Note: the PDK is modified. The flow below ran on IHP SG13G2 with a modified .lib file, in which the cells' delays, pin capacitances and power were randomly rescaled. The results are therefore not those of the original IHP SG13G2. The other PDK files (.lef, .gds, wire RC) are unchanged.

<file path="src/rtl/cache_controller_if.sv">
// Cache controller bus bundle: CPU request side, cache array side and
// main-memory side grouped so the controller takes a single port.
interface cache_controller_if;
  // CPU side
  logic        cpu_req;
  logic [14:0] cpu_addr;
  logic        busy;
  logic        cpu_ready;
  // Cache array side
  logic [14:0] cache_addr;
  logic        read_adr;
  logic        write;
  logic        hit;
  logic        miss;
  logic        valid;
  logic [2:0]  checking_tag;
  // Main memory side
  logic        mem_rd;
  logic [12:0] mem_addr;
  logic        mem_ready;

  modport master (
    input  cpu_req, cpu_addr, valid, checking_tag, mem_ready,
    output busy, cpu_ready, cache_addr, read_adr, write, hit, miss,
           mem_rd, mem_addr
  );

  modport slave (
    output cpu_req, cpu_addr, valid, checking_tag, mem_ready,
    input  busy, cpu_ready, cache_addr, read_adr, write, hit, miss,
           mem_rd, mem_addr
  );
endinterface

</file>
<file path="src/rtl/cache_controller.sv">
// Direct-mapped read cache controller: latches a CPU request, strobes the
// cache lookup, compares the registered tag, fetches a block from main
// memory on a miss and keeps saturating hit/miss statistics.
module cache_controller #(
  parameter int unsigned CNT_W = 16
) (
  input  logic                 clk,
  input  logic                 rst_n,
  cache_controller_if.master   bus,
  output logic [CNT_W-1:0]     hit_count,
  output logic [CNT_W-1:0]     miss_count
);

  typedef enum logic [2:0] {
    IDLE,
    LOOKUP,
    COMPARE,
    MEM_WAIT,
    FILL,
    DONE
  } state_e;

  state_e           state_q, state_d;
  logic [14:0]      addr_q, addr_d;
  logic             hit_q, hit_d;
  logic [CNT_W-1:0] hit_count_q, hit_count_d;
  logic [CNT_W-1:0] miss_count_q, miss_count_d;

  // State, latched address, lookup result and statistics registers
  always_ff @(posedge clk) begin
    if (!rst_n) begin
      state_q      <= IDLE;
      addr_q       <= '0;
      hit_q        <= 1'b0;
      hit_count_q  <= '0;
      miss_count_q <= '0;
    end else begin
      state_q      <= state_d;
      addr_q       <= addr_d;
      hit_q        <= hit_d;
      hit_count_q  <= hit_count_d;
      miss_count_q <= miss_count_d;
    end
  end

  // Next-state logic; cpu_req only matters in IDLE, mem_ready only in MEM_WAIT
  always_comb begin
    state_d = state_q;
    addr_d  = addr_q;
    hit_d   = hit_q;
    unique case (state_q)
      IDLE: begin
        if (bus.cpu_req) begin
          addr_d  = bus.cpu_addr;
          state_d = LOOKUP;
        end
      end
      LOOKUP:   state_d = COMPARE;
      COMPARE: begin
        hit_d   = bus.valid && (bus.checking_tag == addr_q[14:12]);
        state_d = hit_d ? DONE : MEM_WAIT;
      end
      MEM_WAIT: begin
        if (bus.mem_ready) state_d = FILL;
      end
      FILL:     state_d = DONE;
      DONE:     state_d = IDLE;
      default:  state_d = IDLE;
    endcase
  end

  // Saturating statistics, bumped once per completed transaction
  always_comb begin
    hit_count_d  = hit_count_q;
    miss_count_d = miss_count_q;
    if (state_q == DONE) begin
      if (hit_q) begin
        if (hit_count_q != '1) hit_count_d = hit_count_q + CNT_W'(1);
      end else begin
        if (miss_count_q != '1) miss_count_d = miss_count_q + CNT_W'(1);
      end
    end
  end

  // Outputs are decoded from state or taken straight from registers
  assign bus.busy       = (state_q != IDLE);
  assign bus.read_adr   = (state_q == LOOKUP);
  assign bus.mem_rd     = (state_q == MEM_WAIT);
  assign bus.write      = (state_q == FILL);
  assign bus.cpu_ready  = (state_q == DONE);
  assign bus.hit        = (state_q == DONE) &&  hit_q;
  assign bus.miss       = (state_q == DONE) && !hit_q;
  assign bus.cache_addr = addr_q;
  assign bus.mem_addr   = addr_q[14:2];
  assign hit_count      = hit_count_q;
  assign miss_count     = miss_count_q;

endmodule

</file>
<file path="src/flat_wrapper.sv">
// flat-port wrapper written by rule: the top's interface ports become plain ports
module cache_controller_flat 
#(
  parameter int unsigned CNT_W = 16
)
  (clk, rst_n, hit_count, miss_count, bus_cpu_req, bus_cpu_addr, bus_valid, bus_checking_tag, bus_mem_ready, bus_busy, bus_cpu_ready, bus_cache_addr, bus_read_adr, bus_write, bus_hit, bus_miss, bus_mem_rd, bus_mem_addr);
  cache_controller_if bus_i ();
  input  logic clk;
  input  logic rst_n;
  output logic [CNT_W-1:0] hit_count;
  output logic [CNT_W-1:0] miss_count;
  input wire logic [$bits(bus_i.cpu_req)-1:0] bus_cpu_req;
  input wire logic [$bits(bus_i.cpu_addr)-1:0] bus_cpu_addr;
  input wire logic [$bits(bus_i.valid)-1:0] bus_valid;
  input wire logic [$bits(bus_i.checking_tag)-1:0] bus_checking_tag;
  input wire logic [$bits(bus_i.mem_ready)-1:0] bus_mem_ready;
  output wire logic [$bits(bus_i.busy)-1:0] bus_busy;
  output wire logic [$bits(bus_i.cpu_ready)-1:0] bus_cpu_ready;
  output wire logic [$bits(bus_i.cache_addr)-1:0] bus_cache_addr;
  output wire logic [$bits(bus_i.read_adr)-1:0] bus_read_adr;
  output wire logic [$bits(bus_i.write)-1:0] bus_write;
  output wire logic [$bits(bus_i.hit)-1:0] bus_hit;
  output wire logic [$bits(bus_i.miss)-1:0] bus_miss;
  output wire logic [$bits(bus_i.mem_rd)-1:0] bus_mem_rd;
  output wire logic [$bits(bus_i.mem_addr)-1:0] bus_mem_addr;
  assign bus_i.cpu_req = bus_cpu_req;
  assign bus_i.cpu_addr = bus_cpu_addr;
  assign bus_i.valid = bus_valid;
  assign bus_i.checking_tag = bus_checking_tag;
  assign bus_i.mem_ready = bus_mem_ready;
  assign bus_busy = bus_i.busy;
  assign bus_cpu_ready = bus_i.cpu_ready;
  assign bus_cache_addr = bus_i.cache_addr;
  assign bus_read_adr = bus_i.read_adr;
  assign bus_write = bus_i.write;
  assign bus_hit = bus_i.hit;
  assign bus_miss = bus_i.miss;
  assign bus_mem_rd = bus_i.mem_rd;
  assign bus_mem_addr = bus_i.mem_addr;
  cache_controller #(.CNT_W(CNT_W)) u_core (.clk(clk), .rst_n(rst_n), .bus(bus_i), .hit_count(hit_count), .miss_count(miss_count));
endmodule
</file>
<file path="config.mk">
export PLATFORM = ihp-sg13g2
export DESIGN_NAME = cache_controller_flat
export DESIGN_NICKNAME = d
export VERILOG_FILES = /design/src/rtl/cache_controller_if.sv /design/src/rtl/cache_controller.sv /design/src/flat_wrapper.sv
export SDC_FILE = /design/constraint.sdc
export NUM_CORES = 1
export LEC_CHECK = 0
export BUFFER_PORTS_ARGS = -buffer_cell sg13g2_buf_2
export CAP_MARGIN = 5
export CORE_MARGIN = 35
export CORE_UTILIZATION = 40
export CTS_BUF_LIST = sg13g2_buf_4
export DETAILED_ROUTE_END_ITERATION = 8
export LIB_FILES = /design/modified/sg13g2_stdcell_typ_1p20V_25C.lib
export PLACE_DENSITY = 0.65
export SYNTH_ARGS = -nofsm -noshare
export SYNTH_HDL_FRONTEND = slang
export SYNTH_SLANG_ARGS = --single-unit
</file>
<file path="constraint.sdc">
create_clock -name clk -period 1.9 [get_ports clk]
set_input_delay 0.095 -clock clk [delete_from_list [all_inputs] [get_ports clk]]
set_output_delay 0.095 -clock clk [all_outputs]
set_load 0.05 [all_outputs]
</file>
<file path="ihp-sg13g2_excerpts/config.mk">
# Some lines of ihp-sg13g2/config.mk
# A value set with ?= is a default, which the design's own settings replace.
export DONT_USE_CELLS += \
sg13g2_lgcp_1 \
sg13g2_sighold \
sg13g2_slgcp_1 \
sg13g2_dfrbp_2
export CORE_MARGIN ?= 17.5
export PLACE_DENSITY ?= 0.65
export MIN_ROUTING_LAYER    ?= Metal2
export MAX_ROUTING_LAYER    ?= Metal5
</file>
<file path="ihp-sg13g2_excerpts/tech.lef">
# Some lines of ihp-sg13g2/lef/sg13g2_tech.lef
LAYER Metal1
  TYPE ROUTING ;
  DIRECTION HORIZONTAL ;
  PITCH 0.42 ;
  WIDTH 0.16 ;
END Metal1
LAYER Metal2
  TYPE ROUTING ;
  DIRECTION VERTICAL ;
  PITCH 0.48 ;
  WIDTH 0.20 ;
END Metal2
LAYER Metal3
  TYPE ROUTING ;
  DIRECTION HORIZONTAL ;
  PITCH 0.42 ;
  WIDTH 0.20 ;
END Metal3
LAYER Metal4
  TYPE ROUTING ;
  DIRECTION VERTICAL ;
  PITCH 0.48 ;
  WIDTH 0.20 ;
END Metal4
LAYER Metal5
  TYPE ROUTING ;
  DIRECTION HORIZONTAL ;
  PITCH 0.42 ;
  WIDTH 0.20 ;
END Metal5
# Some lines of ihp-sg13g2/lef/sg13g2_stdcell.lef
SITE CoreSite
  CLASS CORE ;
  SIZE 0.48 BY 3.78 ;
END CoreSite
</file>
<file path="ihp-sg13g2_excerpts/setRC.tcl">
# Some lines of ihp-sg13g2/setRC.tcl
# kohm/um and pF/um, for estimates until the routed wires are extracted.
set_layer_rc -layer Metal2 -resistance 2.53519E-03 -capacitance 1.69121E-04
set_layer_rc -layer Metal3 -resistance 1.54329E-03 -capacitance 1.82832E-04
set_layer_rc -layer Metal4 -resistance 6.31424E-04 -capacitance 1.66454E-04
set_layer_rc -layer Metal5 -resistance 6.84051E-04 -capacitance 8.57431E-05
set_wire_rc -signal -resistance 2.07259E-03 -capacitance 1.73072E-04
set_wire_rc -clock -resistance 2.48603E-03 -capacitance 1.44812E-04
</file>
<file path="ihp-sg13g2_excerpts/modified/cells.lib">
/* modified .lib (not the original values) */
/* An excerpt, not the whole library; the values are the modified ones that the flow read. Cells:
   for some kinds of gate, the type with the most total area after synthesis of run 1. Some cells of
   the worst setup path after synthesis of run 1 are included. Delay tables are given for some arcs
   of that path, cut to the rows and columns near its slews and loads. Of an arc's conditions, only
   those that set its delay on the path are kept. The other tables are samples, cut to their first
   index points. Other cells, attributes and tables are omitted. */
/* /design/modified/sg13g2_stdcell_typ_1p20V_25C.lib (modified) */
library (sg13g2_stdcell_typ_1p20V_25C) {
  delay_model : table_lookup;
  capacitive_load_unit (1,pf);
  leakage_power_unit : "1pW";
  time_unit : "1ns";
  voltage_unit : "1V";
  input_threshold_pct_fall : 50;
  input_threshold_pct_rise : 50;
  nom_voltage : 1.2;
  output_threshold_pct_fall : 50;
  output_threshold_pct_rise : 50;
  slew_lower_threshold_pct_fall : 20;
  slew_lower_threshold_pct_rise : 20;
  slew_upper_threshold_pct_fall : 80;
  slew_upper_threshold_pct_rise : 80;
  power_lut_template (POWER_7x7ds1) {
    variable_1 : input_transition_time;
    variable_2 : total_output_net_capacitance;
  }
  lu_table_template (TIMING_DELAY_7x7ds1) {
    variable_1 : input_net_transition;
    variable_2 : total_output_net_capacitance;
  }
  power_lut_template (passive_POWER_7x1ds1) {
    variable_1 : input_transition_time;
  }
  cell (sg13g2_a21oi_1) {
    area : 9.072;
    cell_leakage_power : 88.1473;
    pin (Y) {
      direction : "output";
      function : "!((A1*A2)+B1)";
      timing () {
        related_pin : "A1";
        timing_sense : negative_unate;
        timing_type : combinational;
        cell_rise (TIMING_DELAY_7x7ds1) {
          index_1 ("0.0186, 0.0966");
          index_2 ("0.001, 0.0234, 0.039");
          values ( \
            "0.0741181, 0.282351, 0.424603", \
            "0.114784, 0.333636, 0.476558" \
          );
        }
      }
    }
    pin (A1) {
      direction : "input";
      capacitance : 0.00340573;
      rise_capacitance : 0.00337409;
      fall_capacitance : 0.00343737;
    }
    pin (A2) {
      direction : "input";
      capacitance : 0.00344592;
      rise_capacitance : 0.00349828;
      fall_capacitance : 0.00339357;
    }
    pin (B1) {
      direction : "input";
      capacitance : 0.00325247;
      rise_capacitance : 0.00333214;
      fall_capacitance : 0.0031728;
    }
  }
  cell (sg13g2_and2_1) {
    area : 9.072;
    cell_leakage_power : 167.884;
    pin (X) {
      direction : "output";
      function : "(A*B)";
      timing () {
        related_pin : "A";
        timing_sense : positive_unate;
        timing_type : combinational;
        cell_rise (TIMING_DELAY_7x7ds1) {
          index_1 ("0.0186, 0.0966, 0.174");
          index_2 ("0.001, 0.0234");
          values ( \
            "0.0941424, 0.191816", \
            "0.139852, 0.238908", \
            "0.169848, 0.270077" \
          );
        }
      }
      internal_power () {
        related_pin : "B";
        rise_power (POWER_7x7ds1) {
          index_1 ("0.0186, 0.0966");
          index_2 ("0.001, 0.0234");
          values ( \
            "0.010648, 0.0111964", \
            "0.0103121, 0.010803" \
          );
        }
      }
    }
    pin (A) {
      direction : "input";
      capacitance : 0.00213575;
      rise_capacitance : 0.00213727;
      fall_capacitance : 0.00213422;
    }
    pin (B) {
      direction : "input";
      capacitance : 0.00213034;
      rise_capacitance : 0.00217518;
      fall_capacitance : 0.0020855;
    }
  }
  cell (sg13g2_buf_1) {
    area : 7.2576;
    cell_leakage_power : 158.856;
    pin (X) {
      direction : "output";
      function : "A";
      timing () {
        related_pin : "A";
        timing_sense : positive_unate;
        timing_type : combinational;
        cell_fall (TIMING_DELAY_7x7ds1) {
          index_1 ("0.0186, 0.0966");
          index_2 ("0.001, 0.0234");
          values ( \
            "0.0700887, 0.143495", \
            "0.11369, 0.189041" \
          );
        }
      }
    }
    pin (A) {
      direction : "input";
      capacitance : 0.00169754;
      rise_capacitance : 0.00171955;
      fall_capacitance : 0.00167554;
    }
  }
  cell (sg13g2_dfrbpq_1) {
    area : 48.9888;
    cell_leakage_power : 546.252;
    pin (Q) {
      direction : "output";
      function : "IQ";
      timing () {
        related_pin : "CLK";
        timing_sense : non_unate;
        timing_type : rising_edge;
        cell_rise (TIMING_DELAY_7x7ds1) {
          index_1 ("0.0186, 0.0966");
          index_2 ("0.0648, 0.108");
          values ( \
            "0.434397, 0.588606", \
            "0.483293, 0.637604" \
          );
        }
      }
    }
    pin (CLK) {
      direction : "input";
      capacitance : 0.00238192;
      rise_capacitance : 0.00255364;
      fall_capacitance : 0.00218159;
      internal_power () {
        rise_power (passive_POWER_7x1ds1) {
          index_1 ("0.0186, 0.0966");
          values ( \
            "0.0143608, 0.0138587" \
          );
        }
      }
    }
    pin (D) {
      direction : "input";
      capacitance : 0.00122087;
      rise_capacitance : 0.0012122;
      fall_capacitance : 0.00122956;
    }
    pin (RESET_B) {
      direction : "input";
      capacitance : 0.00437453;
      rise_capacitance : 0.00438307;
      fall_capacitance : 0.00436741;
    }
    ff (IQ,IQN) {
      clear : "RESET_B'";
      clocked_on : "CLK";
      next_state : "D";
    }
  }
  cell (sg13g2_inv_1) {
    area : 5.4432;
    cell_leakage_power : 99.5451;
    pin (Y) {
      direction : "output";
      function : "!(A)";
      timing () {
        related_pin : "A";
        timing_sense : negative_unate;
        timing_type : combinational;
        cell_rise (TIMING_DELAY_7x7ds1) {
          index_1 ("0.0186, 0.0966, 0.174");
          index_2 ("0.001, 0.0234");
          values ( \
            "0.0172743, 0.0713134", \
            "0.0334601, 0.106998", \
            "0.0415458, 0.135265" \
          );
        }
      }
    }
    pin (A) {
      direction : "input";
      capacitance : 0.00223661;
      rise_capacitance : 0.00227698;
      fall_capacitance : 0.00219625;
    }
  }
  cell (sg13g2_mux2_1) {
    area : 18.144;
    cell_leakage_power : 312.851;
    pin (X) {
      direction : "output";
      function : "(!S*A0)+(S*A1)";
      timing () {
        related_pin : "S";
        timing_sense : negative_unate;
        timing_type : combinational;
        when : "(A0 * !A1)";
        cell_fall (TIMING_DELAY_7x7ds1) {
          index_1 ("0.0186, 0.0966, 0.174");
          index_2 ("0.001, 0.0234");
          values ( \
            "0.133063, 0.196497", \
            "0.165112, 0.228477", \
            "0.185535, 0.248787" \
          );
        }
      }
      internal_power () {
        related_pin : "S";
        rise_power (POWER_7x7ds1) {
          index_1 ("0.0186, 0.0966");
          index_2 ("0.001, 0.0234");
          values ( \
            "0.00798756, 0.00832249", \
            "0.00790718, 0.00822512" \
          );
        }
      }
    }
    pin (A0) {
      direction : "input";
      capacitance : 0.00319763;
      rise_capacitance : 0.00324646;
      fall_capacitance : 0.00314879;
    }
    pin (A1) {
      direction : "input";
      capacitance : 0.0033173;
      rise_capacitance : 0.00336594;
      fall_capacitance : 0.00326867;
    }
    pin (S) {
      direction : "input";
      capacitance : 0.00580786;
      rise_capacitance : 0.00586108;
      fall_capacitance : 0.00575463;
    }
  }
  cell (sg13g2_nand2_1) {
    area : 7.2576;
    cell_leakage_power : 66.6214;
    pin (Y) {
      direction : "output";
      function : "!(A*B)";
    }
    pin (A) {
      direction : "input";
      capacitance : 0.00219331;
      rise_capacitance : 0.00222501;
      fall_capacitance : 0.00216161;
    }
    pin (B) {
      direction : "input";
      capacitance : 0.00226337;
      rise_capacitance : 0.00235298;
      fall_capacitance : 0.00217375;
    }
  }
  cell (sg13g2_nand4_1) {
    area : 10.8864;
    pin (Y) {
      direction : "output";
      function : "!(A*B*C*D)";
      timing () {
        related_pin : "B";
        timing_sense : negative_unate;
        timing_type : combinational;
        cell_fall (TIMING_DELAY_7x7ds1) {
          index_1 ("0.3294, 0.6408");
          index_2 ("0.001, 0.0234");
          values ( \
            "0.150698, 0.388838", \
            "0.19043, 0.486" \
          );
        }
      }
    }
    pin (A) {
      direction : "input";
      capacitance : 0.00218198;
      rise_capacitance : 0.00220588;
      fall_capacitance : 0.00215808;
    }
    pin (B) {
      direction : "input";
      capacitance : 0.00228786;
      rise_capacitance : 0.0023613;
      fall_capacitance : 0.0022144;
    }
    pin (C) {
      direction : "input";
      capacitance : 0.00230209;
      rise_capacitance : 0.0023852;
      fall_capacitance : 0.00221899;
    }
    pin (D) {
      direction : "input";
      capacitance : 0.0022795;
      rise_capacitance : 0.00237217;
      fall_capacitance : 0.00218684;
    }
  }
  cell (sg13g2_nor3_1) {
    area : 9.072;
    cell_leakage_power : 117.904;
    pin (Y) {
      direction : "output";
      function : "!(A+B+C)";
    }
    pin (A) {
      direction : "input";
      capacitance : 0.00292065;
      rise_capacitance : 0.00288103;
      fall_capacitance : 0.00296027;
    }
    pin (B) {
      direction : "input";
      capacitance : 0.00293159;
      rise_capacitance : 0.00292227;
      fall_capacitance : 0.00294092;
    }
    pin (C) {
      direction : "input";
      capacitance : 0.0028118;
      rise_capacitance : 0.00288689;
      fall_capacitance : 0.0027367;
    }
  }
  cell (sg13g2_nor4_1) {
    area : 10.8864;
    pin (Y) {
      direction : "output";
      function : "!(A+B+C+D)";
      timing () {
        related_pin : "A";
        timing_sense : negative_unate;
        timing_type : combinational;
        cell_rise (TIMING_DELAY_7x7ds1) {
          index_1 ("0.0186, 0.0966");
          index_2 ("0.001, 0.0234");
          values ( \
            "0.100807, 0.332864", \
            "0.12281, 0.355546" \
          );
        }
      }
    }
    pin (A) {
      direction : "input";
      capacitance : 0.00289715;
      rise_capacitance : 0.00286383;
      fall_capacitance : 0.00293046;
    }
    pin (B) {
      direction : "input";
      capacitance : 0.00291291;
      rise_capacitance : 0.00290405;
      fall_capacitance : 0.00292176;
    }
    pin (C) {
      direction : "input";
      capacitance : 0.00288316;
      rise_capacitance : 0.00289658;
      fall_capacitance : 0.00286973;
    }
    pin (D) {
      direction : "input";
      capacitance : 0.00274761;
      rise_capacitance : 0.00283673;
      fall_capacitance : 0.00265851;
    }
  }
  cell (sg13g2_o21ai_1) {
    area : 9.072;
    cell_leakage_power : 216.554;
    pin (Y) {
      direction : "output";
      function : "!((A1+A2)*B1)";
      timing () {
        related_pin : "A1";
        timing_sense : negative_unate;
        timing_type : combinational;
        cell_rise (TIMING_DELAY_7x7ds1) {
          index_1 ("0.0186, 0.0966, 0.174");
          index_2 ("0.001, 0.0234");
          values ( \
            "0.0561469, 0.187847", \
            "0.0800926, 0.215067", \
            "0.0956626, 0.238363" \
          );
        }
      }
    }
    pin (A1) {
      direction : "input";
      capacitance : 0.00357384;
      rise_capacitance : 0.00367203;
      fall_capacitance : 0.00347566;
    }
    pin (A2) {
      direction : "input";
      capacitance : 0.00354104;
      rise_capacitance : 0.00373919;
      fall_capacitance : 0.00334288;
    }
    pin (B1) {
      direction : "input";
      capacitance : 0.00340221;
      rise_capacitance : 0.0034976;
      fall_capacitance : 0.00330682;
    }
  }
  cell (sg13g2_or3_1) {
    area : 12.7008;
    cell_leakage_power : 98.7576;
    pin (X) {
      direction : "output";
      function : "(A+B+C)";
      timing () {
        related_pin : "C";
        timing_sense : positive_unate;
        timing_type : combinational;
        cell_fall (TIMING_DELAY_7x7ds1) {
          index_1 ("0.174, 0.3294");
          index_2 ("0.001, 0.0234");
          values ( \
            "0.172583, 0.253095", \
            "0.209355, 0.292172" \
          );
        }
      }
    }
    pin (A) {
      direction : "input";
      capacitance : 0.00212727;
      rise_capacitance : 0.00213594;
      fall_capacitance : 0.0021186;
    }
    pin (B) {
      direction : "input";
      capacitance : 0.00207266;
      rise_capacitance : 0.00210279;
      fall_capacitance : 0.00204252;
    }
    pin (C) {
      direction : "input";
      capacitance : 0.00197053;
      rise_capacitance : 0.0020495;
      fall_capacitance : 0.00189156;
    }
  }
  cell (sg13g2_tiehi) {
    area : 7.2576;
    cell_leakage_power : 54.0015;
    pin (L_HI) {
      direction : "output";
      function : "1";
    }
  }
  cell (sg13g2_xnor2_1) {
    area : 14.5152;
    cell_leakage_power : 196.715;
    pin (Y) {
      direction : "output";
      function : "!(A^B)";
      timing () {
        related_pin : "A";
        timing_sense : non_unate;
        timing_type : combinational;
        cell_rise (TIMING_DELAY_7x7ds1) {
          index_1 ("0.0186, 0.0966");
          index_2 ("0.001, 0.0234, 0.039");
          values ( \
            "0.0636434, 0.218106, 0.323326", \
            "0.0958672, 0.255742, 0.361388" \
          );
        }
      }
    }
    pin (A) {
      direction : "input";
      capacitance : 0.00556557;
      rise_capacitance : 0.00559843;
      fall_capacitance : 0.00553271;
    }
    pin (B) {
      direction : "input";
      capacitance : 0.00503743;
      rise_capacitance : 0.00505851;
      fall_capacitance : 0.00501634;
    }
  }
}
</file>
(results with the modified .lib)
The excerpt's cells in the synthesized netlist of run 1

Instances and area:

| cell                          | number | total area (sq um) |
|---|---|---|
| dfrbpq_1                      | 51     | 2,498.4 |
| mux2_1                        | 24     | 435.5 |
| and2_1                        | 28     | 254.0 |
| a21oi_1                       | 21     | 190.5 |
| nor3_1                        | 21     | 190.5 |
| buf_1                         | 26     | 188.7 |
| nor4_1                        | 11     | 119.8 |
| nand2_1                       | 15     | 108.9 |
| nand4_1                       | 10     | 108.9 |
| inv_1                         | 16     | 87.1 |
| o21ai_1                       | 9      | 81.6 |
| xnor2_1                       | 3      | 43.5 |
| or3_1                         | 2      | 25.4 |
| tiehi                         | 1      | 7.3 |
| types not in the excerpt (17) | 69     | 782.0 |
| total                         | 307    | 5,122.0 |

Cell delays on the worst setup path before layout of run 1

No wires, ideal clock.

Kind: register to register
Clock arrival at the launching flip-flop: 0.0000 ns

Arcs:

| cell     | pins     | transitions  | input slew (ns) | load capacitance (pF) | arc delay (ns) |
|---|---|---|---|---|---|
| dfrbpq_1 | CLK to Q | rise to rise | 0.0000          | 0.0670                | 0.4305 |
| nand4_1  | B to Y   | rise to fall | 0.3584          | 0.0130                | 0.2845 |
| or3_1    | C to X   | fall to fall | 0.2303          | 0.0017                | 0.1884 |
| buf_1    | A to X   | fall to fall | 0.0368          | 0.0178                | 0.1356 |
| nor4_1   | A to Y   | fall to rise | 0.0846          | 0.0059                | 0.1699 |
| mux2_1   | S to X   | rise to fall | 0.1500          | 0.0012                | 0.1799 |

Arrival: 1.3888 ns
Data required time: 1.7435 ns
Path slack: 0.3547 ns

(results with the modified .lib)
==> results of run 1 <==
[worst max-delay path by stage]
| stage | endpoint | from | slack [ns] |
|---|---|---|---|
| after floorplan | u_core.miss_count[11]$_SDFFE_PN0P_ | u_core.miss_count[1]$_SDFFE_PN0P_ | 0.35 |
| after global placement | u_core.hit_count[1]$_SDFFE_PN0P_ | u_core.hit_count[12]$_SDFFE_PN0P_ | 0.40 |
| after detailed placement | u_core.hit_count[1]$_SDFFE_PN0P_ | u_core.hit_count[12]$_SDFFE_PN0P_ | 0.38 |
| after CTS | bus_hit | u_core.state_q[2]$_SDFFE_PN0P_ | 0.23 |
| after global routing | bus_hit | u_core.state_q[2]$_SDFFE_PN0P_ | 0.08 |
| final | bus_hit | u_core.state_q[2]$_SDFFE_PN0P_ | 0.27 |
[cells in the mapped netlist]
| library cell | number |
|---|---|
| or2_2 | 1 |
| nor3_1 | 21 |
| xnor2_1 | 3 |
| a221oi_1 | 5 |
| and4_1 | 7 |
| tiehi | 1 |
| buf_2 | 2 |
| nor2b_1 | 5 |
| and3_1 | 2 |
| mux2_1 | 24 |
| or4_1 | 1 |
| nand3_1 | 10 |
| dfrbpq_1 | 51 |
| nand2_1 | 15 |
| nand2b_1 | 3 |
| a22oi_1 | 1 |
| a21o_1 | 1 |
| nand3b_1 | 2 |
| o21ai_1 | 9 |
| nor2_1 | 22 |
| inv_1 | 16 |
| and2_1 | 28 |
| a21oi_1 | 21 |
| buf_16 | 2 |
| nor4_1 | 11 |
| nor4_2 | 2 |
| buf_1 | 26 |
| or3_1 | 2 |
| buf_4 | 1 |
| nand4_1 | 10 |
| or2_1 | 2 |
[layout make-up]
cell class	instances	area, sq um
inverter	16	87.1
clock buffer	9	131
timing repair buffer	106	933
fill	748	6100
multi-input combinational	208	2220
tie	51	370
sequential	51	2500
clock inverter	5	27.2
[cell families (layout without fill, tap and decap cells)]
group                  count (synthesis)  in the layout  synth area share
flip-flops                            51             51             0.488
buffers and inverters                 47            136            0.0779
other                                  1             51           0.00142
multiplexers                          24             24            0.0850
AND/OR/NAND/NOR                      144            144             0.267
AO/OA/AOI/OAI                         37             37            0.0719
XOR/XNOR                               3              3           0.00850
[worst register-to-register path: cells and delay by family (launching register included)]
| kind | cells | stage delay, ns |
|---|---|---|
| AOI/OAI and AO/OA | 1 | 0.29 |
| DFF | 1 | 0.32 |
| and+or+nand+nor | 3 | 0.71 |
[state kept, by name (all words and copies together), names as in the netlist]
register / flops
u_core.bus.cache_addr: 15
u_core.miss_count: 16
u_core.hit_q: 1
u_core.state_q: 3
u_core.hit_count: 16
[metal layers]
layer   wire, microns  up-vias  track usage
Metal2           6970     1050        0.125
Metal3           4630       46       0.0685
Metal1              -     1325            -
Metal4            181        0            0
Metal5              0        -            0
[report_power, final]
group,switching (mW),internal [mW],total (mW)
combinational,0.157,0.102,0.259
sequential,0.0132,1.92,1.93
clock,0.209,0.217,0.427
[through the flow]
stage,total power [mW],utilization
final,2.62,0.507
after global routing,2.70,0.507
after CTS,2.64,0.507
after detailed placement,2.23,0.494
after global placement,2.23,0.494
after floorplan,2.17,-
==> summary.md, run 1 <==
| Metric | Value |
|---|---|
| Outcome | `finished, final reports clean` |
| Largest net degree at the start of global routing | `9` |
| Reg2reg path depth | `4` |
| CP cell instances | `nand3b_1, buf_1, or2_2, inv_1, buf_2` |
| Worst setup EP type | `output port` |
| Hold_sp | `bus_cpu_addr[13]` |
| Fmax | `612 MHz` |
| Placed Area | `6110 sq um` |
| Cell Area, Synth | `5120 sq um` |
| Setup repair bufs after CTS | `0` |
| Fin nets | `466` |
| Residual DRC count | `0` |
| Area leader, netlist | `dfrbpq_1` |
| Vias per cell | `5.43` |
| Critical path class | `reg -> out` |
| Minimum clock period | `1.63 ns` |
| Fin crit share | `0.860` |
| Commonest non-fill, non-tap cell in the layout | `buf_2` |
| Clock Pin Slew Worst Setup and Hold Paths | `0.07 ns` |
| Worst path depth | `5` |
| R2R Path End | `u_core.hit_count[1]$_SDFFE_PN0P_` |
| Worst EP arrival | `1.54 ns` |
| Initial DRC Count | `120` |
| Initial antenna violation count | `0` |
| H-tree levels | `3` |
| Final setup TNS | `0 ns` |
| Leakage | `394 nW` |
| Total CTS buffers | `9` |
| Syn Inst Count | `307` |
| Area growth syn-to-layout | `22.3%` |
| Hold Crit Endpoint | `u_core.bus.cache_addr[13]$_SDFFE_PN0P_` |
| Synth Register Bits | `51` |
| Worst slew pin tran | `0.347 ns` |
| Root Buffer | `buf_4` |
| Sequential area share after synthesis | `0.488` |
| Commonest non-fill, non-tap cells in the layout | `buf_2, dfrbpq_1, tiehi` |
| Drt total wl | `11.8 mm` |
| # hold bufs at CTS | `0` |
| Setup violations, final | `0` |
| Port buffer count | `89` |
| Skew-Pair Late Insertion Delay | `0.30 ns` |
| Worst slew margin | `0.862` |
| Diode count | `0` |
| Finished layout cell area | `6260 sq um` |
| Syn avg cell area | `16.7 sq um` |
| First-pass DRT Iterations | `4` |
| Ratio of cells with drive above 1 in the final layout | `0.229` |
| First-pass GRT wire length | `17.6 mm` |
| Register-to-Register Setup Slack | `0.35 ns` |
| Final hold violations | `0` |
| Tap cells | `0` |
| CTS max path bufs | `2` |
| Power Density | `418 nW/um^2` |
| Top post-synthesis cells by area | `dfrbpq_1, mux2_1, and2_1` |
| Maxcap violations | `0` |
| Max-fanout violation count | `0` |
| Clock Skew | `0.00873 ns` |
| Starting density of the core | `0.414` |
| Num rows | `29` |
| Post-CTS Resized | `0` |
| Final slew viol count | `0` |
| Synth warn | `1` |
| Clock Sinks | `51` |
| GP Congestion | `0.499` |
| TritonCTS clock tree | `done` |
| ANT nets after route | `0` |
| Residual overflow from global routing | `0` |
| Placed instance count | `432` |
| Worst-path fanout max | `6` |
| Unrepaired setup endpoints after global routing | `no` |
| Worst EP required | `1.80 ns` |
| Via count | `2421` |
| Slowest Stage Delay on Critical Path | `0.29 ns` |
| Worst Path Buf+Inv | `3` |
| Family with the most delay on the worst path | `buffers and inverters` |
| Critical register-to-register path startpoint | `u_core.hit_count[12]$_SDFFE_PN0P_` |
| CP max-delay cell | `dfrbpq_1` |
| Post-Layout Cell Count | `446` |
| Synth top area share | `0.488` |
| Die Height | `183 microns` |
| Wire per inst | `26.4 microns` |
| Total GRT Usage | `0.0468` |
| Core footprint | `12400 sq um` |
| Die span in x | `183 microns` |
| Dpl ws | `0.375 ns` |
| Die ar. | `33500 sq um` |
| Peak VDD IR | `3990 uV` |
| Num ports | `90` |
| WHS | `0.102 ns` |
| Post-route setup slack | `0.266 ns` |
| Hold Path Class | `in -> reg` |
| Worst Setup Start Kind | `register` |
| Hold Path Depth | `3` |
| Dpl hpwl | `9.82 mm` |
| Yosys cell types | `31` |
| Vias in the first global route | `2453` |
Power figures use the tool's default switching activity.
==> run 2, diff against run 1 <==
BUFFER_PORTS_ARGS = not set   (was -buffer_cell sg13g2_buf_2)
DONT_BUFFER_PORTS = 1   (was not set)
PLACE_DENSITY = 0.57   (was 0.65)
(results with the modified .lib)
==> run 2 against run 1 <==
  * Setup slack better by 0.0037 ns
  * Combinational power is 11% lower
  * Utilization is 1.7 points lower
  * Via count is 5.2% lower
  * Wire length is 1.8% lower
  * Power is 0.62% lower
  * Highest routed layer unchanged
  * Register-to-register slack worse by 0.06 ns
  * Critical endpoint is now bus_miss
  * Global-route usage is 0.24 points lower
  * Critical path type unchanged
  * Clock skew is 0.00091 ns higher
  * Clock-buffer cell count stayed put
  * Sequential power hardly changed
  * Final cell count is 5.8% lower
==> summary.md, run 2 (same netlist as run 1, synthesis figures left out) <==
| Metric | Value |
|---|---|
| Metal2 track demand over resource | `0.115` |
| Worst slew margin | `0.762` |
| First-pass GRT wire length | `16.6 mm` |
| Hold Path Class | `in -> reg` |
| Tap cells | `0` |
| CP startpoint | `u_core.state_q[0]$_SDFFE_PN0P_` |
| Metal3 wire length | `4.91 mm` |
| Diode count | `0` |
| Residual DRC count | `0` |
| Wire per inst | `27.5 microns` |
| Setup violations, final | `0` |
| Total GRT Usage | `0.0444` |
| Commonest non-fill, non-tap cell in the layout | `buf_1` |
| ANT nets after route | `0` |
| Die Height | `183 microns` |
| Maxcap violations | `0` |
| Critical path class | `reg -> out` |
| Max-fanout violation count | `0` |
| Worst EP arrival | `1.54 ns` |
| CP cell instances | `nand3b_1, buf_1, buf_1, nor2_1, buf_1` |
| Hold Path Depth | `2` |
| Placed instance count | `384` |
| Top Usage Layer GRT | `Metal2` |
| Unrepaired setup endpoints after global routing | `no` |
| Num rows | `29` |
| Final hold violations | `0` |
| Num ports | `90` |
| CP max-delay cell | `buf_1` |
| Clock Skew | `0.00965 ns` |
| Outcome | `finished, final reports clean` |
| Fin crit share | `0.858` |
| Worst EP required | `1.80 ns` |
| Via count | `2294` |
| GP Congestion | `0.509` |
| First-pass DRT Iterations | `4` |
| Register area | `2500 sq um` |
| R2R Path End | `u_core.miss_count[13]$_SDFFE_PN0P_` |
| TritonCTS clock tree | `done` |
| Total CTS buffers | `9` |
| Skew-Pair Late Insertion Delay | `0.31 ns` |
| Power Density | `429 nW/um^2` |
| Initial antenna violation count | `0` |
| Hold_sp | `rst_n` |
| Largest net degree at the start of global routing | `24` |
| Minimum clock period | `1.63 ns` |
| Root Buffer | `buf_4` |
| Residual overflow from global routing | `0` |
| Hold Crit Endpoint | `u_core.hit_count[12]$_SDFFE_PN0P_` |
| Leakage | `397 nW` |
| Initial DRC Count | `88` |
| Core footprint | `12400 sq um` |
| Reg2reg path depth | `5` |
| Register-to-Register Setup Slack | `0.29 ns` |
| Clock Pin Slew Worst Setup and Hold Paths | `0.06 ns` |
| Post-Layout Cell Count | `420` |
| Ratio of cells with drive above 1 in the final layout | `0.0310` |
| Dpl hpwl | `9.01 mm` |
| Worst-path fanout max | `4` |
| Multi-input logic area | `2220 sq um` |
| Worst setup EP type | `output port` |
| Die ar. | `33500 sq um` |
| Worst Setup Start Kind | `register` |
| Metal2 wire length | `6.59 mm` |
| Port buffer count | `0` |
| Final slew viol count | `0` |
| Fin nets | `440` |
| Final setup TNS | `0 ns` |
| Die span in x | `183 microns` |
| Fmax | `613 MHz` |
| H-tree levels | `3` |
| Worst slew pin tran | `0.598 ns` |
| Critical register-to-register path startpoint | `u_core.state_q[0]$_SDFFE_PN0P_` |
| Vias in the first global route | `2257` |
| Starting density of the core | `0.414` |
| Vias per cell | `5.46` |
| Most Frequent Cell on Critical Path | `buf_1` |
| Commonest non-fill, non-tap cells in the layout | `buf_1, dfrbpq_1, tiehi` |
| Drt total wl | `11.6 mm` |
| Peak VDD IR | `3690 uV` |
| Clock Sinks | `51` |
| Metal4 usage | `0` |
| Metal3 Usage GRT | `0.0676` |
| WL Metal4 | `67 microns` |
| CTS max path bufs | `2` |
| Power consumption | `2.60 mW` |
| Slowest Stage Delay on Critical Path | `0.31 ns` |
| Fillcell total | `771` |
| Area growth syn-to-layout | `18.3%` |
==> run 2: cell types whose count changed in the layout (fill, tap and decap cells not counted) <==
cell / delta
dlygate4sd3_1: +16
buf_2: -89
buf_1: +47
==> run 2: power breakdown <==
group / total [mW] / internal, mW / switching, mW
Clock: 0.438 / 0.217 / 0.220
Sequential: 1.93 / 1.92 / 0.0154
Combinational: 0.231 / 0.0859 / 0.145
Total: 2.60 / 2.22 / 0.381
==> run 2: worst max path at each step <==
stage	to	cells after the start	slack, ns
after detailed placement	u_core.hit_count[10]$_SDFFE_PN0P_	5	0.27
after floorplan	u_core.miss_count[11]$_SDFFE_PN0P_	5	0.35
after global routing	bus_miss	5	0.11
after CTS	bus_hit	5	0.06
final	bus_miss	5	0.27
after global placement	u_core.hit_count[10]$_SDFFE_PN0P_	5	0.28
==> run 2: repair_timing <==
item / CTS / global route
setup buffers: 0 / 2
hold endpoints to repair: 23 / 12
endpoints found under the setup margin: 0 / 1
hold buffers: 7 / 9
gates resized for setup: 0 / 0
==> run 2: routing by layer <==
| layer | up-vias | part of all wire |
|---|---|---|
| Metal1 | 1277 | - |
| Metal2 | 1002 | 0.57 |
| Metal3 | 15 | 0.42 |
| Metal4 | 0 | 0.0058 |
| Metal5 | - | 0 |
==> run 2: per-stage QoR <==
step | hold slack, ns | instance area [sq um] | utilization | worst slack [ns]
global placement | 0.208 | 5600 | 0.453 | 0.276
CTS | 0.00135 | 5870 | 0.475 | 0.0614
floorplan | 0.324 | 5480 | - | 0.355
global route | 0.00166 | 6060 | 0.490 | 0.112
detailed placement | 0.206 | 5600 | 0.453 | 0.273
finish | 0.0205 | 6060 | 0.490 | 0.269
==> run 2: layout make-up <==
cell class | count | share of cell area
Clock buffer | 9 | 0.0216
Clock inverter | 5 | 0.00449
Inverter | 16 | 0.0144
Multi-Input combinational cell | 208 | 0.366
Sequential cell | 51 | 0.412
Tie cell | 51 | 0.0611
Timing Repair Buffer | 80 | 0.120
==> run 2: critical path, delay by kind of cell, from the launching register on <==
kind,cells,cell delay [ns]
buffers and inverters,3,0.70
DFF,1,0.27
and+or+nand+nor,2,0.26
